This design was run with modified .lib files in place of the original ASAP7 PDK's. Gate delays, capacitances and power were changed (see the excerpt below), so these are not the results of the original ASAP7. The PDK's .lef, .gds and wire RC files are unchanged.

`src/rtl/uart_pkg.sv`:
```
// Shared types and register map for the memory-mapped UART transmitter.
package uart_pkg;

  typedef enum logic [1:0] {
    StIdle,
    StStart,
    StData,
    StStop
  } tx_state_e;

  localparam logic [31:0] REG_TXDATA = 32'h0000_0000;
  localparam logic [31:0] REG_STATUS = 32'h0000_0004;

  localparam int unsigned ST_BUSY  = 0;
  localparam int unsigned ST_FULL  = 1;
  localparam int unsigned ST_EMPTY = 2;
  localparam int unsigned ST_OVF   = 3;

endpackage

```
`src/rtl/uart_tx_fifo.sv`:
```
// Synchronous byte FIFO with free-running wrapping pointers and an occupancy count.
module uart_tx_fifo
  import uart_pkg::*;
#(
  parameter int unsigned DEPTH = 8
) (
  input  logic                       clk_i,
  input  logic                       reset_i,
  input  logic                       push_i,
  input  logic [7:0]                 wdata_i,
  input  logic                       pop_i,
  output logic [7:0]                 rdata_o,
  output logic                       full_o,
  output logic                       empty_o,
  output logic [$clog2(DEPTH):0]     count_o
);

  localparam int unsigned AW = $clog2(DEPTH);

  logic [7:0]    mem_q [DEPTH];
  logic [AW-1:0] wr_ptr_q, rd_ptr_q;
  logic [AW:0]   count_q;

  always_ff @(posedge clk_i) begin
    if (reset_i) begin
      wr_ptr_q <= '0;
      rd_ptr_q <= '0;
      count_q  <= '0;
    end else begin
      if (push_i) begin
        mem_q[wr_ptr_q] <= wdata_i;
        wr_ptr_q        <= wr_ptr_q + 1'b1;
      end
      if (pop_i) begin
        rd_ptr_q <= rd_ptr_q + 1'b1;
      end
      case ({push_i, pop_i})
        2'b10:   count_q <= count_q + 1'b1;
        2'b01:   count_q <= count_q - 1'b1;
        default: count_q <= count_q;
      endcase
    end
  end

  assign rdata_o = mem_q[rd_ptr_q];
  assign full_o  = (count_q == (AW + 1)'(DEPTH));
  assign empty_o = (count_q == '0);
  assign count_o = count_q;

endmodule

```
`src/rtl/uart_tx_mmio.sv`:
```
// Bus-attached UART transmitter: TXDATA/STATUS decode, TX FIFO, and an 8N1 shift FSM
// whose line output is always taken from a flop.
module uart_tx_mmio
  import uart_pkg::*;
#(
  parameter int unsigned CLK_FREQ   = 50_000_000,
  parameter int unsigned BAUD       = 115_200,
  parameter logic [31:0] BASE_ADDR  = 32'h1000_0000,
  parameter int unsigned FIFO_DEPTH = 8
) (
  input  logic        clk,
  input  logic        reset,
  input  logic [31:0] mem_addr,
  input  logic [31:0] mem_wdata,
  input  logic        mem_w_enable,
  input  logic        mem_r_enable,
  output logic [31:0] mem_rdata,
  output logic        sel_hit,
  output logic        txd,
  output logic        tx_busy
);

  localparam int unsigned CLKS_PER_BIT = CLK_FREQ / BAUD;
  localparam int unsigned TW           = $clog2(CLKS_PER_BIT);
  localparam int unsigned CW           = $clog2(FIFO_DEPTH) + 1;
  localparam logic [TW-1:0] TimerLoad  = TW'(CLKS_PER_BIT - 1);
  localparam logic [CW-1:0] FifoCap    = CW'(FIFO_DEPTH);
  localparam logic [29:0] TxdataWord   = 30'((BASE_ADDR + REG_TXDATA) >> 2);
  localparam logic [29:0] StatusWord   = 30'((BASE_ADDR + REG_STATUS) >> 2);

  logic          hit_tx, hit_st, wr_tx, wr_st, rd_hit;
  logic          fifo_push, fifo_pop, fifo_full, fifo_empty;
  logic [7:0]    fifo_rdata;
  logic [CW-1:0] fifo_count;
  logic [31:0]   status;
  logic          overflow_q, sel_hit_q;
  logic [31:0]   rdata_q;

  tx_state_e     state_q, state_d;
  logic [TW-1:0] timer_q, timer_d;
  logic [7:0]    shift_q, shift_d;
  logic [2:0]    bit_q, bit_d;
  logic          txd_q, txd_d;

  logic unused_bits;
  assign unused_bits = ^{mem_wdata[31:8], mem_addr[1:0]};

  assign hit_tx = (mem_addr[31:2] == TxdataWord);
  assign hit_st = (mem_addr[31:2] == StatusWord);
  assign wr_tx  = mem_w_enable & hit_tx;
  assign wr_st  = mem_w_enable & hit_st;
  // A simultaneous write takes priority, so the read is squashed.
  assign rd_hit = mem_r_enable & ~mem_w_enable & (hit_tx | hit_st);

  // A full FIFO still accepts when the FSM pops in the same cycle.
  assign fifo_push = wr_tx & ((fifo_count < FifoCap) | fifo_pop);

  uart_tx_fifo #(
    .DEPTH (FIFO_DEPTH)
  ) u_fifo (
    .clk_i   (clk),
    .reset_i (reset),
    .push_i  (fifo_push),
    .wdata_i (mem_wdata[7:0]),
    .pop_i   (fifo_pop),
    .rdata_o (fifo_rdata),
    .full_o  (fifo_full),
    .empty_o (fifo_empty),
    .count_o (fifo_count)
  );

  always_comb begin
    status           = '0;
    status[ST_BUSY]  = tx_busy;
    status[ST_FULL]  = fifo_full;
    status[ST_EMPTY] = fifo_empty;
    status[ST_OVF]   = overflow_q;
  end

  always_ff @(posedge clk) begin
    if (reset) begin
      overflow_q <= 1'b0;
      sel_hit_q  <= 1'b0;
      rdata_q    <= '0;
    end else begin
      if (wr_tx && !fifo_push) begin
        overflow_q <= 1'b1;
      end else if (wr_st && mem_wdata[ST_OVF]) begin
        overflow_q <= 1'b0;
      end
      sel_hit_q <= rd_hit;
      rdata_q   <= (rd_hit && hit_st) ? status : '0;
    end
  end

  // State register.
  always_ff @(posedge clk) begin
    if (reset) begin
      state_q <= StIdle;
      timer_q <= '0;
      shift_q <= '0;
      bit_q   <= '0;
      txd_q   <= 1'b1;
    end else begin
      state_q <= state_d;
      timer_q <= timer_d;
      shift_q <= shift_d;
      bit_q   <= bit_d;
      txd_q   <= txd_d;
    end
  end

  // Next-state logic.
  always_comb begin
    state_d  = state_q;
    timer_d  = timer_q;
    shift_d  = shift_q;
    bit_d    = bit_q;
    fifo_pop = 1'b0;
    unique case (state_q)
      StIdle: begin
        if (!fifo_empty) begin
          fifo_pop = 1'b1;
          shift_d  = fifo_rdata;
          timer_d  = TimerLoad;
          state_d  = StStart;
        end
      end
      StStart: begin
        if (timer_q == '0) begin
          timer_d = TimerLoad;
          bit_d   = '0;
          state_d = StData;
        end else begin
          timer_d = timer_q - 1'b1;
        end
      end
      StData: begin
        if (timer_q == '0) begin
          timer_d = TimerLoad;
          if (bit_q == 3'd7) begin
            state_d = StStop;
          end else begin
            bit_d   = bit_q + 1'b1;
            shift_d = shift_q >> 1;
          end
        end else begin
          timer_d = timer_q - 1'b1;
        end
      end
      StStop: begin
        if (timer_q == '0) begin
          state_d = StIdle;
        end else begin
          timer_d = timer_q - 1'b1;
        end
      end
      default: state_d = StIdle;
    endcase
  end

  // Outputs: the line level is computed from the next state so the flop lines up with it.
  always_comb begin
    txd_d   = 1'b1;
    tx_busy = (state_q != StIdle);
    unique case (state_d)
      StStart: txd_d = 1'b0;
      StData:  txd_d = shift_d[0];
      default: txd_d = 1'b1;
    endcase
  end

  assign mem_rdata = rdata_q;
  assign sel_hit   = sel_hit_q;
  assign txd       = txd_q;

endmodule

```
`config.mk`:
```
export PLATFORM = asap7
export DESIGN_NAME = uart_tx_mmio
export DESIGN_NICKNAME = d
export VERILOG_FILES = /design/src/rtl/uart_pkg.sv /design/src/rtl/uart_tx_fifo.sv /design/src/rtl/uart_tx_mmio.sv
export SDC_FILE = /design/constraint.sdc
export NUM_CORES = 1
export LEC_CHECK = 0
export BC_NLDM_LIB_FILES = /design/modified/asap7sc7p5t_AO_RVT_FF_nldm_211120.lib /design/modified/asap7sc7p5t_INVBUF_RVT_FF_nldm_220122.lib /design/modified/asap7sc7p5t_OA_RVT_FF_nldm_211120.lib /design/modified/asap7sc7p5t_SIMPLE_RVT_FF_nldm_211120.lib /design/modified/asap7sc7p5t_SEQ_RVT_FF_nldm_220123.lib
export BUFFER_PORTS_ARGS = -buffer_cell BUFx2_ASAP7_75t_R
export CAP_MARGIN = 10
export CORE_AREA = 1 1 13.8 14
export CORNER = BC
export DETAILED_ROUTE_END_ITERATION = 8
export DIE_AREA = 0 0 14.8 15
export PLACE_DENSITY = 0.73
export SYNTH_ARGS = -nofsm -noshare
export SYNTH_HDL_FRONTEND = slang
export SYNTH_SLANG_ARGS = --single-unit
```
`constraint.sdc`:
```
# times in ps, capacitances in fF
create_clock -name clk -period 540 [get_ports clk]
set_input_delay 0 -clock clk [delete_from_list [all_inputs] [get_ports clk]]
set_output_delay 0 -clock clk [all_outputs]
set_load 1 [all_outputs]
```
`asap7_excerpts/config.mk`:
```
# Some lines of asap7/config.mk
# A value set with ?= is a default, which the design's own settings replace.
export DONT_USE_CELLS          = *x1p*_ASAP7* *xp*_ASAP7*
export DONT_USE_CELLS          += SDF* ICG*
export MIN_ROUTING_LAYER       ?= M2
export MIN_CLK_ROUTING_LAYER   ?= M4
export MAX_ROUTING_LAYER       ?= M7
```
`asap7_excerpts/tech.lef`:
```
# Some lines of asap7/lef/asap7_tech_1x_201209.lef
LAYER M1
  TYPE ROUTING ;
  DIRECTION VERTICAL ;
  PITCH 0.036 ;
  WIDTH 0.018 ;
END M1
LAYER M2
  TYPE ROUTING ;
  DIRECTION HORIZONTAL ;
  WIDTH 0.018 ;
  PITCH 0.045 0.036 ;
END M2
LAYER M3
  TYPE ROUTING ;
  DIRECTION VERTICAL ;
  PITCH 0.036 ;
  WIDTH 0.018 ;
END M3
LAYER M4
  TYPE ROUTING ;
  DIRECTION HORIZONTAL ;
  PITCH 0.048 ;
  WIDTH 0.024 ;
END M4
LAYER M5
  TYPE ROUTING ;
  DIRECTION VERTICAL ;
  PITCH 0.048 ;
  WIDTH 0.024 ;
END M5
LAYER M6
  TYPE ROUTING ;
  DIRECTION HORIZONTAL ;
  PITCH 0.064 ;
  WIDTH 0.032 ;
END M6
LAYER M7
  TYPE ROUTING ;
  DIRECTION VERTICAL ;
  PITCH 0.064 ;
  WIDTH 0.032 ;
  TYPE ROUTING ;
  DIRECTION VERTICAL ;
END M7
# Some lines of asap7/lef/asap7sc7p5t_28_R_1x_220121a.lef
SITE asap7sc7p5t
  CLASS CORE ;
  SIZE 0.054 BY 0.270 ;
END asap7sc7p5t
```
`asap7_excerpts/setRC.tcl`:
```
# Some lines of asap7/setRC.tcl
# kohm/um and fF/um, for estimates until the routed wires are extracted.
set_layer_rc -layer M2 -resistance 4.62311E-02 -capacitance 1.84542E-01
set_layer_rc -layer M3 -resistance 3.63251E-02 -capacitance 1.53955E-01
set_layer_rc -layer M4 -resistance 2.03083E-02 -capacitance 1.89434E-01
set_layer_rc -layer M5 -resistance 1.93005E-02 -capacitance 1.71593E-01
set_layer_rc -layer M6 -resistance 1.18619E-02 -capacitance 1.76146E-01
set_layer_rc -layer M7 -resistance 1.25311E-02 -capacitance 1.47030E-01
set_wire_rc -signal -resistance 3.23151E-02 -capacitance 1.73323E-01
set_wire_rc -clock -resistance 5.13971E-02 -capacitance 1.44549E-01
```
`asap7_excerpts/modified/cells.lib`:
```
/* Modified .lib (not the original ASAP7 values) */
/* An excerpt, not the whole library; the values are the modified ones that the flow read. Cells:
   for some kinds of gate, the type with the most instances after synthesis (run 1). It also covers
   part of the worst setup path after synthesis (run 1). Some of that path's arcs have their delay
   table, with only the index points near the path's slews and loads. Of an arc's conditions, only
   those that set its delay on the path are kept. The other tables are samples, cut to their first
   index points. Units and nominal conditions, the same in each file, are given once. Everything
   else is left out. */
/* /design/modified/asap7sc7p5t_AO_RVT_FF_nldm_211120.lib (modified) */
library (asap7sc7p5t_AO_RVT_FF_nldm_211120) {
  delay_model : table_lookup;
  capacitive_load_unit (1,ff);
  leakage_power_unit : "1pW";
  time_unit : "1ps";
  voltage_unit : "1V";
  nom_voltage : 0.77;
  lu_table_template (delay_template_7x7_x1) {
    variable_1 : input_net_transition;
    variable_2 : total_output_net_capacitance;
  }
  cell (AO21x1_ASAP7_75t_R) {
    area : 0.08748;
    pin (Y) {
      direction : output;
      function : "(A1 * A2) + (B)";
      timing () {
        related_pin : "B";
        timing_sense : positive_unate;
        timing_type : combinational;
        when : "(!A1 * A2)";
        cell_rise (delay_template_7x7_x1) {
          index_1 ("5, 10, 20");
          index_2 ("0.72, 1.44");
          values ( \
            "16.6522, 20.0891", \
            "19.0492, 22.4408", \
            "22.4648, 25.9266" \
          );
        }
      }
    }
    pin (A1) {
      direction : input;
      capacitance : 0.502206;
    }
    pin (A2) {
      direction : input;
      capacitance : 0.51368;
    }
    pin (B) {
      direction : input;
      capacitance : 0.513915;
    }
  }
  cell (AOI21x1_ASAP7_75t_R) {
    area : 0.11664;
    leakage_power () {
      value : 54.939;
    }
    pin (Y) {
      direction : output;
      function : "(!A1 * !B) + (!A2 * !B)";
    }
    pin (A1) {
      direction : input;
      capacitance : 1.00423;
    }
    pin (A2) {
      direction : input;
      capacitance : 0.882714;
    }
    pin (B) {
      direction : input;
      capacitance : 1.00571;
    }
  }
}
/* /design/modified/asap7sc7p5t_INVBUF_RVT_FF_nldm_220122.lib (modified) */
library (asap7sc7p5t_INVBUF_RVT_FF_nldm_211120) {
  lu_table_template (delay_template_7x7_x1) {
    variable_1 : input_net_transition;
    variable_2 : total_output_net_capacitance;
  }
  cell (BUFx2_ASAP7_75t_R) {
    area : 0.0729;
    leakage_power () {
      value : 99.1556;
    }
    pin (Y) {
      direction : output;
      function : "A";
      timing () {
        related_pin : "A";
        timing_sense : positive_unate;
        timing_type : combinational;
        cell_rise (delay_template_7x7_x1) {
          index_1 ("5, 10");
          index_2 ("1.44, 2.88");
          values ( \
            "17.9662, 21.2041", \
            "20.125, 23.3547" \
          );
        }
      }
    }
    pin (A) {
      direction : input;
      capacitance : 0.403929;
    }
  }
  cell (INVx1_ASAP7_75t_R) {
    area : 0.04374;
    leakage_power () {
      value : 35.8778;
    }
    pin (Y) {
      direction : output;
      function : "!A";
    }
    pin (A) {
      direction : input;
      capacitance : 0.546973;
    }
  }
  cell (INVx3_ASAP7_75t_R) {
    area : 0.0729;
    pin (Y) {
      direction : output;
      function : "!A";
      timing () {
        related_pin : "A";
        timing_sense : negative_unate;
        timing_type : combinational;
        cell_rise (delay_template_7x7_x1) {
          index_1 ("10, 20");
          index_2 ("1.44, 2.88, 5.76, 11.52");
          values ( \
            "9.50099, 12.4595, 17.1198, 26.0632", \
            "12.4231, 16.2896, 22.4028, 31.8854" \
          );
        }
      }
    }
    pin (A) {
      direction : input;
      capacitance : 1.56756;
    }
  }
}
/* /design/modified/asap7sc7p5t_OA_RVT_FF_nldm_211120.lib (modified) */
library (asap7sc7p5t_OA_RVT_FF_nldm_211120) {
  lu_table_template (delay_template_7x7_x1) {
    variable_1 : input_net_transition;
    variable_2 : total_output_net_capacitance;
  }
  power_lut_template (power_template_7x7_x1) {
    variable_1 : input_transition_time;
    variable_2 : total_output_net_capacitance;
  }
  cell (OA21x2_ASAP7_75t_R) {
    area : 0.10206;
    leakage_power () {
      value : 89.9787;
    }
    pin (Y) {
      direction : output;
      function : "(A1 * B) + (A2 * B)";
      timing () {
        related_pin : "A1";
        timing_sense : positive_unate;
        timing_type : combinational;
        cell_rise (delay_template_7x7_x1) {
          index_1 ("5, 10, 20");
          index_2 ("1.44, 2.88, 5.76");
          values ( \
            "24.1436, 28.0499, 34.7413", \
            "26.3995, 30.3069, 36.993", \
            "30.7248, 34.5919, 41.2644" \
          );
        }
      }
      internal_power () {
        related_pin : "B";
        when : "(!A1 * A2)";
        rise_power (power_template_7x7_x1) {
          index_1 ("5, 10, 20");
          index_2 ("1.44, 2.88");
          values ( \
            "0.128238, 0.134173", \
            "0.124753, 0.130294", \
            "0.121944, 0.125909" \
          );
        }
      }
    }
    pin (A1) {
      direction : input;
      capacitance : 0.587439;
    }
    pin (A2) {
      direction : input;
      capacitance : 0.616065;
    }
    pin (B) {
      direction : input;
      capacitance : 0.604505;
    }
  }
}
/* /design/modified/asap7sc7p5t_SIMPLE_RVT_FF_nldm_211120.lib (modified) */
library (asap7sc7p5t_SIMPLE_RVT_FF_nldm_250407) {
  lu_table_template (delay_template_7x7) {
    variable_1 : input_net_transition;
    variable_2 : total_output_net_capacitance;
  }
  power_lut_template (power_template_7x7) {
    variable_1 : input_transition_time;
    variable_2 : total_output_net_capacitance;
  }
  cell (AND2x2_ASAP7_75t_R) {
    area : 0.08748;
    cell_leakage_power : 88.6478;
    leakage_power () {
      value : 88.6478;
    }
    pin (Y) {
      direction : output;
      function : "(A * B)";
    }
    pin (A) {
      direction : input;
      capacitance : 0.588148;
    }
    pin (B) {
      direction : input;
      capacitance : 0.600091;
    }
  }
  cell (AND2x4_ASAP7_75t_R) {
    area : 0.1458;
    pin (Y) {
      direction : output;
      function : "(A * B)";
      timing () {
        related_pin : "B";
        timing_sense : positive_unate;
        timing_type : combinational;
        cell_fall (delay_template_7x7) {
          index_1 ("10, 20, 40, 80");
          index_2 ("5.76, 11.52");
          values ( \
            "22.632, 27.6155", \
            "26.7269, 31.733", \
            "32.9916, 38.1464", \
            "41.8474, 47.2038" \
          );
        }
      }
    }
    pin (A) {
      direction : input;
      capacitance : 1.17342;
    }
    pin (B) {
      direction : input;
      capacitance : 1.13079;
    }
  }
  cell (FAx1_ASAP7_75t_R) {
    area : 0.20412;
    cell_leakage_power : 117.798;
    leakage_power () {
      value : 117.798;
    }
    pin (CON) {
      direction : output;
      function : "(!A * !B) + (!A * !CI) + (!B * !CI)";
      timing () {
        related_pin : "CI";
        timing_sense : negative_unate;
        timing_type : combinational;
        when : "(!A * B)";
        cell_rise (delay_template_7x7) {
          index_1 ("10, 20, 40, 80");
          index_2 ("1.44, 2.88, 5.76");
          values ( \
            "31.0324, 43.6146, 68.3362", \
            "36.0883, 48.6836, 73.4955", \
            "45.8165, 59.1609, 83.9843", \
            "59.4863, 76.7575, 105.254" \
          );
        }
      }
    }
    pin (SN) {
      direction : output;
      function : "(A * B * !CI) + (A * !B * CI) + (!A * B * CI) + (!A * !B * !CI)";
    }
    pin (A) {
      direction : input;
      capacitance : 1.96155;
    }
    pin (B) {
      direction : input;
      capacitance : 2.1523;
    }
    pin (CI) {
      direction : input;
      capacitance : 1.58524;
    }
  }
  cell (NAND2x1_ASAP7_75t_R) {
    area : 0.08748;
    cell_leakage_power : 75.9437;
    leakage_power () {
      value : 75.9437;
    }
    pin (Y) {
      direction : output;
      function : "(!A) + (!B)";
      timing () {
        related_pin : "A";
        timing_sense : negative_unate;
        timing_type : combinational;
        cell_rise (delay_template_7x7) {
          index_1 ("40, 80");
          index_2 ("2.88, 5.76");
          values ( \
            "37.3195, 50.235", \
            "50.4856, 67.3744" \
          );
        }
      }
      internal_power () {
        related_pin : "B";
        rise_power (power_template_7x7) {
          index_1 ("5, 10, 20");
          index_2 ("0.72, 1.44");
          values ( \
            "0.134676, 0.147244", \
            "0.122832, 0.133737", \
            "0.118645, 0.125169" \
          );
        }
      }
    }
    pin (A) {
      direction : input;
      capacitance : 1.10056;
    }
    pin (B) {
      direction : input;
      capacitance : 1.10216;
    }
  }
  cell (NOR2x1_ASAP7_75t_R) {
    area : 0.08748;
    cell_leakage_power : 48.1665;
    leakage_power () {
      value : 48.1665;
    }
    pin (Y) {
      direction : output;
      function : "(!A * !B)";
      timing () {
        related_pin : "A";
        timing_sense : negative_unate;
        timing_type : combinational;
        cell_fall (delay_template_7x7) {
          index_1 ("20, 40, 80");
          index_2 ("2.88, 5.76, 11.52");
          values ( \
            "33.7678, 47.415, 74.2554", \
            "43.6932, 59.935, 87.2226", \
            "56.9946, 78.3038, 111.838" \
          );
        }
      }
    }
    pin (A) {
      direction : input;
      capacitance : 0.751714;
    }
    pin (B) {
      direction : input;
      capacitance : 0.761891;
    }
  }
  cell (OR2x2_ASAP7_75t_R) {
    area : 0.08748;
    pin (Y) {
      direction : output;
      function : "(A) + (B)";
      timing () {
        related_pin : "A";
        timing_sense : positive_unate;
        timing_type : combinational;
        cell_rise (delay_template_7x7) {
          index_1 ("20, 40, 80");
          index_2 ("1.44, 2.88, 5.76");
          values ( \
            "24.7974, 27.8982, 33.3746", \
            "30.4238, 33.5859, 39.1367", \
            "37.9338, 41.2643, 46.8806" \
          );
        }
      }
    }
    pin (A) {
      direction : input;
      capacitance : 0.493742;
    }
    pin (B) {
      direction : input;
      capacitance : 0.491956;
    }
  }
  cell (OR3x1_ASAP7_75t_R) {
    area : 0.08748;
    cell_leakage_power : 108.482;
    leakage_power () {
      value : 108.482;
    }
    pin (Y) {
      direction : output;
      function : "(A) + (B) + (C)";
    }
    pin (A) {
      direction : input;
      capacitance : 0.562178;
    }
    pin (B) {
      direction : input;
      capacitance : 0.527341;
    }
    pin (C) {
      direction : input;
      capacitance : 0.55579;
    }
  }
  cell (TIELOx1_ASAP7_75t_R) {
    area : 0.04374;
    cell_leakage_power : 1.45341;
    leakage_power () {
      value : 1.45341;
    }
    pin (L) {
      direction : output;
      function : "0";
    }
  }
  cell (XNOR2x2_ASAP7_75t_R) {
    area : 0.16038;
    cell_leakage_power : 199.131;
    leakage_power () {
      value : 199.131;
    }
    pin (Y) {
      direction : output;
      function : "(A * B) + (!A * !B)";
      timing () {
        related_pin : "A";
        timing_sense : non_unate;
        timing_type : combinational;
        cell_rise (delay_template_7x7) {
          index_1 ("5, 10");
          index_2 ("1.44, 2.88");
          values ( \
            "23.0162, 25.533", \
            "24.2987, 26.8215" \
          );
        }
      }
    }
    pin (A) {
      direction : input;
      capacitance : 1.00648;
    }
    pin (B) {
      direction : input;
      capacitance : 0.943336;
    }
  }
}
/* /design/modified/asap7sc7p5t_SEQ_RVT_FF_nldm_220123.lib (modified) */
library (asap7sc7p5t_SEQ_RVT_FF_nldm_220123) {
  lu_table_template (delay_template_7x7) {
    variable_1 : input_net_transition;
    variable_2 : total_output_net_capacitance;
  }
  power_lut_template (passive_power_template_7x1) {
    variable_1 : input_transition_time;
  }
  cell (DFFHQNx1_ASAP7_75t_R) {
    area : 0.2916;
    leakage_power () {
      value : 201.935;
    }
    pin (QN) {
      direction : output;
      function : "IQN";
      timing () {
        related_pin : "CLK";
        timing_sense : non_unate;
        timing_type : rising_edge;
        cell_fall (delay_template_7x7) {
          index_1 ("5, 10, 20");
          index_2 ("2.88, 5.76");
          values ( \
            "61.5169, 74.6297", \
            "63.7806, 76.8919", \
            "67.7913, 80.9069" \
          );
        }
      }
    }
    pin (CLK) {
      direction : input;
      capacitance : 0.370627;
      internal_power () {
        when : "(!D * !QN)";
        fall_power (passive_power_template_7x1) {
          index_1 ("5, 10");
          values ( \
            "0.532855, 0.528554" \
          );
        }
      }
    }
    pin (D) {
      direction : input;
      capacitance : 0.441158;
    }
    ff (IQN,IQNN) {
      clocked_on : "CLK";
      next_state : "!D";
    }
  }
}
```
The following results are with the modified .lib, not the original.
; The excerpt's cells in the synthesized netlist (run 1)
[synth_cell_usage]
columns = cell_type, count, area_um2
row1 = DFFHQNx1, 106, 30.910
row2 = NAND2x1, 106, 9.273
row3 = OA21x2, 78, 7.961
row4 = BUFx2, 58, 4.228
row5 = INVx1, 57, 2.493
row6 = OR3x1, 28, 2.449
row7 = AND2x2, 19, 1.662
row8 = AOI21x1, 12, 1.400
row9 = OR2x2, 10, 0.875
row10 = AO21x1, 9, 0.787
row11 = NOR2x1, 7, 0.612
row12 = XNOR2x2, 5, 0.802
row13 = FAx1, 1, 0.204
row14 = AND2x4, 1, 0.146
row15 = INVx3, 1, 0.073
row16 = TIELOx1, 1, 0.044
row17 = other types (20), 129, 16.286
row18 = all cells, 628, 80.205

; Worst setup path after synthesis (run 1), arc by arc
; OpenSTA, ideal clock, no wires.
[synth_path_start]
kind = reg-to-reg
launch_clock_arrival_ps = 0.0
[synth_arcs]
columns = cell_type, arc, edge_in_out, input_slew_ps, fanout, output_load_fF, arc_delay_ps, t_out_ps
row1 = DFFHQNx1, CLK -> QN, rise -> fall, 0.0, 5, 3.21, 60.8, 60.8
row2 = AND2x4, B -> Y, fall -> fall, 38.9, 8, 6.70, 33.5, 94.2
row3 = INVx3, A -> Y, fall -> rise, 16.5, 7, 5.04, 19.2, 113.4
row4 = NOR2x1, A -> Y, rise -> fall, 24.2, 7, 5.01, 46.4, 159.8
row5 = NAND2x1, A -> Y, fall -> rise, 62.6, 5, 3.80, 49.6, 209.4
row6 = INVx1, A -> Y, rise -> fall, 58.9, 1, 1.59, 26.4, 235.8
row7 = FAx1, CI -> CON, fall -> rise, 34.0, 2, 1.93, 47.3, 283.1
row8 = OR2x2, A -> Y, rise -> rise, 69.3, 1, 0.47, 33.7, 316.8
row9 = OR5x1, E -> Y, rise -> rise, 9.4, 2, 1.76, 25.4, 342.2
row10 = AND4x1, D -> Y, rise -> rise, 18.6, 1, 0.51, 29.1, 371.3
row11 = AO21x1, B -> Y, rise -> rise, 13.2, 1, 0.44, 18.8, 390.1
[synth_capture]
t_arrival_ps = 390.1
required_ps = 517.4
setup_slack_ps = 127.3

The following results are with the modified .lib, not the original.
==> flow_metrics.py, run 1 <==
metrics = {
    "run_status": {
        "status": "completed",
    },
    "worst_setup_path": {
        "critPathTopFamily": "simple AND/OR/NAND/NOR gates",
        "cp_slowest_cell": "OR5x1",
        "rr_startpoint": "state_q[0]",
        "crit_end": "u_fifo.mem_q[1][2]",
        "cp_max_fo": 16,
        "required_ps": 597,
        "criticalPathCategory": "flop to flop",
        "crit_chain": "BUFx3 -> AND2x4 -> INVx3 -> AND2x2 -> OR3x2 -> OR5x1 -> NAND2x1 -> OA21x2 -> BUFx2",
        "path_buf_inv": 3,
        "crit_start": "state_q[0]",
        "worst-path-stages": 9,
        "r2r_slack_ps": 106,
        "worstPathArrival_ps": 491,
        "crit_path_end_kind": "flop",
        "slowest_delay_ps": 107,
        "start_kind": "flop",
        "rr_worst_depth": 9,
        "rr_endpoint": "u_fifo.mem_q[1][2]",
    },
    "cells_and_area": {
        "fin_nets": 753,
        "syn_to_final_growth_pct": 6.43,
        "antenna_cells": 0,
        "layout-drive-gt1-share": 0.381,
    },
    "clock_tree": {
        "postCtsSetupBuffers": 0,
        "h-tree-depth": 3,
        "ctsHoldBuffers": 40,
        "cts_buffers": 9,
        "clk_path_buf_depth": 2,
        "cts_num_sinks": 106,
        "path_clk_slew_ps": 27,
        "clock-root-buffer": "BUFx4",
        "cts_tree": "built",
        "cts.repair.resized": 0,
        "clock_latency_ps": 67,
    },
    "power": {
        "p_leak_nw": 61.7,
        "pwr-share-seq": 0.435,
        "p_per_area_nw_per_um2": 7700,
        "switching_power_mw": 0.266,
        "combPwrFrac": 0.376,
        "ir_worst_vdd_v": 0.00214,
        "p_clk_frac": 0.190,
        "intPower_mw": 0.391,
        "finalPower_mw": 0.658,
        "p_sw_frac": 0.405,
    },
    "sta": {
        "setup_viol": 0,
        "fin_setup_tns_ps": 0,
        "layout_setup_ws_ps": 106,
        "worstMarginPinSlew_ps": 206,
        "hold_viol_final": 0,
        "rsz0062_at_grt": "no",
        "timing.final.crit_period_ps": 434,
        "slew-limit-headroom": 0.356,
        "clock_skew_ps": 4.09,
        "slew_violations": 0,
        "max_freq_mhz": 2310,
        "period_share": 0.803,
    },
    "grt": {
        "grt_start_max_net_pins": 41,
        "grt-ovfl-total": 0,
        "grt_pass1_vias": 5083,
        "grt_pass1_wl_um": 2300,
        "track_usage": 0.0796,
    },
    "synthesis": {
        "synth_area_sq_um": 80.2,
        "synth.top_cells.by_count": "DFFHQNx1 (106), NAND2x1 (106), OA21x2 (78)",
        "synth-seq-cells": 106,
        "syn_inst": 628,
        "synth_flop_cell": "DFFHQNx1",
        "synth_cell_types": 36,
        "synth_seq_area_share": 0.385,
        "syn_avg_cell_area_sq_um": 0.128,
        "synth_largest_area_cell": "DFFHQNx1",
        "synth_top_area_share": 0.385,
        "synth_warnings": 1,
        "synthTopCellsByArea": "DFFHQNx1 (39%), NAND2x1 (12%), OA21x2 (9.9%)",
        "ys_async_sr_fraction": 0,
    },
    "floorplanning": {
        "ioPinCount": 103,
        "start_util": 0.496,
        "die_x_um": 14.8,
        "chipHeight_um": 15,
        "die_area_sq_um": 222,
        "num_rows": 47,
        "core_area_sq_um": 162,
    },
    "drt": {
        "wl_um": 1430,
        "vias": 5456,
        "firstDrtPassIters": 4,
        "drc": 0,
        "via_per_inst": 6.98,
        "wl_per_cell_um": 1.83,
        "route.antenna.remaining_nets": 0,
        "drt_iter0_drc": 127,
    },
    "flow_run": {
        "maxCapViolCount": 0,
    },
    "placement": {
        "io_buffer_count": 48,
        "gp_congestion": 0.543,
        "place_hpwl_um": 958,
        "pre_cts_slack_ps": 124,
    },
    "worst_hold_path": {
        "hp-class": "primary input to flop",
    },
}
-- placed cells by master, fill, tap and decap left out, drive strengths merged, types with 10 or more instances in the layout --
cell | netlist | final
NAND2 | 106 | 106
OA21 | 78 | 78
AOI21 | 12 | 12
TIELO | 1 | 28
AND2 | 20 | 20
BUF | 77 | 106
OR5 | 15 | 15
OR4 | 13 | 13
DFFHQN | 106 | 106
OR3 | 29 | 29
OR2 | 10 | 10
AND3 | 16 | 16
OA211 | 32 | 32
INV | 58 | 61
-- cell type report --
type                    instances  area (sq um)
clock buffers                  11          1.47
flip-flops and latches        106          30.9
clock inverters                 4         0.554
multi-input cells             386          38.8
inverters                      58          2.57
repair buffers                 95          7.07
well taps                      94          2.74
fillers                       831          76.4
tie cells                      28          1.22
-- cells by family after synthesis --
family,synth area share
flip-flops,0.385
AO/OA/AOI/OAI,0.203
other,0.000545
buffers and inverters,0.130
AND/OR/NAND/NOR,0.264
adder cells (fa/ha/maj),0.00254
XOR/XNOR,0.0140
-- worst register-to-register path, stage delays in order (launching register included) --
cell and delay [ps]:
DFFHQNx1 56, BUFx3 31, AND2x4 33, INVx3 22, AND2x2 35, OR3x2 46
OR5x1 108, NAND2x1 43, OA21x2 31, BUFx2 21
-- registers in the layout, summed over array words and instances (netlist names), 3 cells and up, named ones only --
name             count
u_fifo.count_o       4
u_fifo.wr_ptr_q      3
shift_q              8
mem_rdata            4
u_fifo.mem_q        64
u_fifo.rd_ptr_q      3
bit_q                3
timer_q              9
-- metrics by stage --
| step | instance area [sq um] | utilization | instances | hold WS, ps |
|---|---|---|---|---|
| floorplan | 81.4 | - | 655 | -1.05 |
| global placement | 80.4 | 0.497 | 726 | 18.5 |
| detailed placement | 80.4 | 0.497 | 726 | 18.9 |
| CTS | 85.3 | 0.527 | 781 | 0.260 |
| global route | 85.4 | 0.528 | 782 | 5.24 |
| finish | 85.4 | 0.528 | 782 | 7.24 |
-- per-layer routing --
layer / up-vias / track usage / routed length, um / share of wire
M7: - / 0 / 0 / 0
M6: 0 / 0 / 0 / 0
M5: 0 / 0.0339 / 83 / 0.058
M4: 72 / 0.0207 / 121 / 0.084
M3: 303 / 0.160 / 704 / 0.49
M2: 2910 / 0.173 / 524 / 0.37
M1: 2171 / - / - / -
-- power by group through the flow --
stage | Sequential [mW] | Combinational [mW] | Clock [mW]
2_1_floorplan | 0.277 | 0.229 | 0
3_3_place_gp | 0.294 | 0.238 | 0
3_5_place_dp | 0.295 | 0.242 | 0
4_1_cts | 0.286 | 0.247 | 0.127
5_1_grt | 0.288 | 0.261 | 0.134
6_report | 0.286 | 0.247 | 0.125
-- worst min-delay path by stage --
stage                            start                 end  slack (ps)  depth (start not counted)
after floorplan           mem_r_enable             sel_hit          -1                          1
after detailed placement  mem_r_enable             sel_hit          19                          2
after global placement    mem_r_enable             sel_hit          19                          2
after global routing      mem_wdata[3]  u_fifo.mem_q[2][3]           5                          4
after CTS                 mem_wdata[0]  u_fifo.mem_q[3][0]         0.3                          4
final                     mem_wdata[3]  u_fifo.mem_q[5][3]           7                          4
Note: power is estimated with default switching activity, not from simulation.
==> inputs of run 2 (changes only) <==
==> constraint.sdc (replaced) <==
# times in ps, capacitances in fF
create_clock -name clk -period 450 [get_ports clk]
set_input_delay 0 -clock clk [delete_from_list [all_inputs] [get_ports clk]]
set_output_delay 0 -clock clk [all_outputs]
set_load 1 [all_outputs]
The following results are with the modified .lib, not the original.
==> flow_metrics.py, run 2 (synthesis gave the netlist of run 1 again) <==
metrics = {
    "run_status": {
        "status": "completed",
    },
    "worst_setup_path": {
        "cp_slowest_cell": "DFFHQNx1",
        "slowest_delay_ps": 75,
        "rr_endpoint": "u_fifo.mem_q[1][7]",
        "path_buf_inv": 3,
        "worstPathArrival_ps": 436,
        "crit_chain": "AND2x4 -> INVx3 -> AND2x2 -> OR3x2 -> OR5x1 -> BUFx3 -> NAND2x1 -> OA21x2 -> BUFx2",
        "critPathTopFamily": "simple AND/OR/NAND/NOR gates",
        "criticalPathCategory": "flop to flop",
        "cp_max_fo": 16,
        "required_ps": 508,
        "r2r_slack_ps": 73,
        "rr_startpoint": "state_q[1]",
        "crit_path_end_kind": "flop",
        "rr_worst_depth": 9,
        "start_kind": "flop",
    },
    "floorplanning": {
        "ioPinCount": 103,
        "core_area_sq_um": 162,
        "start_util": 0.496,
        "die_x_um": 14.8,
        "die_area_sq_um": 222,
        "chipHeight_um": 15,
        "num_rows": 47,
    },
    "clock_tree": {
        "cts.repair.resized": 0,
        "clock-root-buffer": "BUFx4",
        "path_clk_slew_ps": 29,
        "clk_path_buf_depth": 2,
        "cts_tree": "built",
        "clock_latency_ps": 67,
        "cts_buffers": 9,
        "h-tree-depth": 3,
        "cts_num_sinks": 106,
    },
    "drt": {
        "firstDrtPassIters": 4,
        "drt_iter0_drc": 127,
        "drc": 0,
        "wl_um": 1460,
        "route.antenna.remaining_nets": 0,
        "via_per_inst": 6.77,
        "wl_per_cell_um": 1.84,
        "vias": 5367,
    },
    "cells_and_area": {
        "reg_top3": "u_fifo.mem_q (64), timer_q (9), shift_q (8)",
        "most-common-layout-cells": "NAND2x1 (106), DFFHQNx1 (105), BUFx2 (90), OA21x2 (78), INVx1 (57)",
        "antenna_cells": 0,
        "layout-drive-gt1-share": 0.391,
        "syn_to_final_growth_pct": 8.13,
        "largest_reg_flops": 64,
        "finalInstanceArea_sq_um": 86.7,
        "fin_nets": 763,
        "regMostFlops": "u_fifo.mem_q",
        "finish.utilization": 0.536,
        "layout_commonest_cell": "NAND2x1",
    },
    "sta": {
        "slew-limit-headroom": 0.530,
        "clock_skew_ps": 4.31,
        "slew_violations": 0,
        "hold_viol_final": 0,
        "max_freq_mhz": 2650,
        "rsz0062_at_grt": "no",
        "timing.final.crit_period_ps": 377,
        "timing.hold.ws_ps": 6.03,
        "worstMarginPinSlew_ps": 150,
        "period_share": 0.838,
        "fin_setup_tns_ps": 0,
        "setup_viol": 0,
    },
    "grt": {
        "grt-ovfl-total": 0,
        "grt_pass1_wl_um": 2380,
        "grt_pass1_vias": 5161,
        "grt_start_max_net_pins": 35,
        "track_usage": 0.0825,
    },
    "placement": {
        "postPlaceCellArea_sq_um": 81.1,
        "gp_congestion": 0.566,
        "io_buffer_count": 48,
        "place_hpwl_um": 972,
    },
    "worst_hold_path": {
        "hold_end": "u_fifo.mem_q[1][3]",
        "worstHoldStart": "mem_wdata[3]",
        "hp-class": "primary input to flop",
        "worstHoldPathCells": 4,
    },
    "power": {
        "ir_worst_vdd_v": 0.00290,
        "p_leak_nw": 63.9,
        "p_per_area_nw_per_um2": 9460,
        "finalPower_mw": 0.821,
    },
    "flow_run": {
        "maxCapViolCount": 0,
    },
}
-- run 2: cell types whose count changed in the layout (fill, tap and decap cells not counted), sizes merged --
cell	before	now
BUF	106	117
-- run 2: where the power goes --
part	internal, mW	switching [mW]
logic	0.116	0.192
clock network	0.0751	0.103
registers	0.300	0.0348
total	0.491	0.329
-- run 2: metrics by stage --
stage               instances  setup WS (ps)
floorplan                 655           37.3
global placement          735           74.5
detailed placement        735           73.4
CTS                       793           74.6
global route              793           58.4
finish                    793           72.7
-- run 2: layout make-up --
type	count	area, sq um
flip-flops and latches	106	30.9
well taps	94	2.74
tie cells	28	1.22
repair buffers	105	7.87
clock buffers	12	1.91
inverters	58	2.57
fillers	836	75.0
multi-input cells	386	38.8
clock inverters	4	0.671
-- run 2: what timing repair did --
action                                 4_1_cts  5_1_grt
hold buffers                                42        0
setup buffers                                0        0
setup endpoints to repair                    0        0
endpoints found under the hold margin       76        0
-- run 2: worst max-delay path by stage --
| stage | start | depth (start not counted) | slack, ps | endpoint |
|---|---|---|---|---|
| after CTS | state_q[1] | 10 | 75 | u_fifo.count_o[2] |
| final | state_q[1] | 9 | 73 | u_fifo.mem_q[1][7] |
| after global routing | state_q[1] | 10 | 58 | u_fifo.count_o[2] |
| after floorplan | state_q[1] | 10 | 37 | u_fifo.count_o[2] |
| after detailed placement | state_q[1] | 10 | 73 | u_fifo.count_o[2] |
| after global placement | state_q[1] | 10 | 75 | u_fifo.count_o[2] |
-- run 2: routing by layer --
layer / track usage / wire length [um] / up-vias
M2: 0.175 / 516 / 2800
M5: 0.0306 / 76 / 0
M7: 0 / 0 / -
M1: - / - / 2192
M6: 0 / 0 / 0
M3: 0.171 / 735 / 306
M4: 0.0239 / 130 / 69
-- run 2: worst reg2reg max path, stage delays in order (launching register included) --
cell	delay [ps]
DFFHQNx1	75
AND2x4	35
INVx3	20
AND2x2	36
OR3x2	44
OR5x1	45
BUFx3	40
NAND2x1	27
OA21x2	27
BUFx2	19
==> inputs of run 3 (changes only) <==
--- a/config.mk
+++ b/config.mk
@@ -12,7 +12,7 @@
 export CORNER = BC
 export DETAILED_ROUTE_END_ITERATION = 8
 export DIE_AREA = 0 0 14.8 15
-export PLACE_DENSITY = 0.73
+export PLACE_DENSITY = 0.75
 export SYNTH_ARGS = -nofsm -noshare
 export SYNTH_HDL_FRONTEND = slang
 export SYNTH_SLANG_ARGS = --single-unit
==> constraint.sdc (replaced) <==
# times in ps, capacitances in fF
create_clock -name clk -period 310 [get_ports clk]
set_input_delay 0 -clock clk [delete_from_list [all_inputs] [get_ports clk]]
set_output_delay 0 -clock clk [all_outputs]
set_load 1 [all_outputs]
The following results are with the modified .lib, not the original.
==> flow_metrics.py, run 3 (synthesis gave the netlist of run 1 again) <==
metrics = {
    "worst_setup_path": {
        "cp_slowest_cell": "DFFHQNx1",
        "required_ps": 366,
        "cp_max_fo": 2,
        "start_kind": "flop",
        "worstPathArrival_ps": 362,
        "crit_chain": "AND4x2 -> NOR2x2 -> NAND2x2 -> INVx2 -> FAx1 -> OR2x2 -> OR5x1 -> AND4x1 -> AO21x1",
        "criticalPathCategory": "flop to flop",
        "crit_path_end_kind": "flop",
        "slowest_delay_ps": 63,
    },
    "floorplanning": {
        "start_util": 0.496,
        "die_area_sq_um": 222,
        "chipHeight_um": 15,
        "die_x_um": 14.8,
        "ioPinCount": 103,
        "core_area_sq_um": 162,
        "num_rows": 47,
    },
    "sta": {
        "clock_skew_ps": 4.87,
        "worstMarginPinSlew_ps": 72.7,
        "timing.hold.ws_ps": 3.94,
        "slew_violations": 0,
        "layout_setup_ws_ps": 4.19,
        "timing.final.crit_period_ps": 306,
        "max_freq_mhz": 3270,
        "period_share": 0.986,
        "slew-limit-headroom": 0.773,
        "rsz0062_at_grt": "yes",
        "hold_viol_final": 0,
        "setup_viol": 0,
        "fin_setup_tns_ps": 0,
    },
    "cells_and_area": {
        "multi_input_area_sq_um": 39.8,
        "layout-drive-gt1-share": 0.439,
        "layout_commonest_cell": "DFFHQNx1",
        "largest_reg_flops": 64,
        "register_area_sq_um": 30.9,
        "antenna_cells": 0,
        "syn_to_final_growth_pct": 14.1,
        "finalNonFillerCells": 827,
        "reg_top3": "u_fifo.mem_q (64), timer_q (9), shift_q (8)",
        "most-common-layout-cells": "DFFHQNx1 (105), NAND2x1 (96), BUFx2 (84), OA21x2 (78), INVx1 (56)",
        "fin_nets": 797,
        "fillers": 809,
        "regMostFlops": "u_fifo.mem_q",
    },
    "grt": {
        "track_usage": 0.0825,
        "grt_pass1_vias": 5285,
        "grt_start_max_net_pins": 26,
        "grt_pass1_wl_um": 2370,
        "grt-ovfl-total": 0,
    },
    "drt": {
        "route.antenna.remaining_nets": 0,
        "via_per_inst": 6.72,
        "routed.top_layer": "M5",
        "firstDrtPassIters": 4,
        "drc": 0,
        "wl_per_cell_um": 1.76,
        "wl_um": 1460,
        "vias": 5557,
        "routed-wl-m3_um": 729,
        "wl_m2_um": 534,
        "wl_m4_um": 119,
        "drt_iter0_drc": 115,
    },
    "worst_hold_path": {
        "hp-class": "primary input to flop",
    },
    "clock_tree": {
        "clk_path_buf_depth": 2,
        "h-tree-depth": 3,
        "path_clk_slew_ps": 27,
        "clock-root-buffer": "BUFx4",
        "cts_num_sinks": 106,
        "clock_latency_ps": 68,
        "cts_tree": "built",
        "cts_buffers": 9,
    },
    "power": {
        "ir_worst_vdd_v": 0.00406,
        "finalPower_mw": 1.25,
        "p_per_area_nw_per_um2": 13700,
        "p_leak_nw": 72.0,
    },
    "flow_run": {
        "maxCapViolCount": 0,
    },
    "placement": {
        "pre_cts_slack_ps": -22.4,
        "io_buffer_count": 48,
        "dp_cells": 771,
        "place_hpwl_um": 1040,
        "gp_congestion": 0.577,
    },
    "run_status": {
        "status": "completed",
    },
}
==> run 3: cell types whose count changed in the layout (fill, tap and decap cells not counted), moves of 6 or more <==
cell / delta
BUFx2: -6
BUFx3: +30
BUFx6f: +11
NAND2x1: -10
NAND2x2: +10
==> run 3: critical path: cells and delay by family (launching register included) <==
kind | cells | cell delay (ps)
adder cells (fa/ha/maj) | 1 | 32
buffers and inverters | 1 | 14
flip-flops | 1 | 63
AND/OR/NAND/NOR | 6 | 165
AO/OA/AOI/OAI | 1 | 19
==> run 3: metrics by stage <==
stage          instance area [sq um]  utilization
2_1_floorplan                   82.4            -
3_3_place_gp                    85.8        0.531
3_5_place_dp                    85.8        0.531
4_1_cts                         91.0        0.563
5_1_grt                         91.5        0.566
6_report                        91.5        0.566
==> run 3: final cells by class <==
class                      instances  share of cell area
inverter                          58              0.0287
tap                               94              0.0300
multi-input combinational        386               0.435
sequential                       106               0.338
clock inverter                     4             0.00749
tie                               28              0.0134
clock buffer                      12              0.0204
timing repair buffer             139               0.127
==> run 3: repair_timing <==
action	4_1_cts	5_1_grt
hold buffers	35	0
endpoints found under the hold margin	76	0
setup endpoints to repair	2	5
pin swaps	0	1
resized for setup	1	2
setup buffers	0	5
==> run 3: per-layer routing <==
layer / global-route usage / up-vias
M1: - / 2259
M2: 0.173 / 2948
M3: 0.170 / 276
M4: 0.0283 / 74
M5: 0.0295 / 0
M6: 0 / 0
M7: 0 / -
==> run 3: final timing paths <==
check | start | to | slack, ps | cells past startpoint
worst max-delay path | u_fifo.count_o[0] | u_fifo.count_o[2] | 4 | 9
worst min-delay path | mem_wdata[3] | u_fifo.mem_q[5][3] | 4 | 4
worst max register to register | u_fifo.count_o[0] | u_fifo.count_o[2] | 4 | 9
worst min register to register | timer_q[7] | timer_q[7] | 67 | 1
==> run 3: where the power goes <==
part | internal, mW | total, mW | leakage [nW] | switching [mW]
Clock | 0.107 | 0.257 | 2.32 | 0.150
Sequential | 0.436 | 0.475 | 19.8 | 0.0393
Combinational | 0.204 | 0.518 | 49.9 | 0.315
Total | 0.747 | 1.25 | 72.0 | 0.504
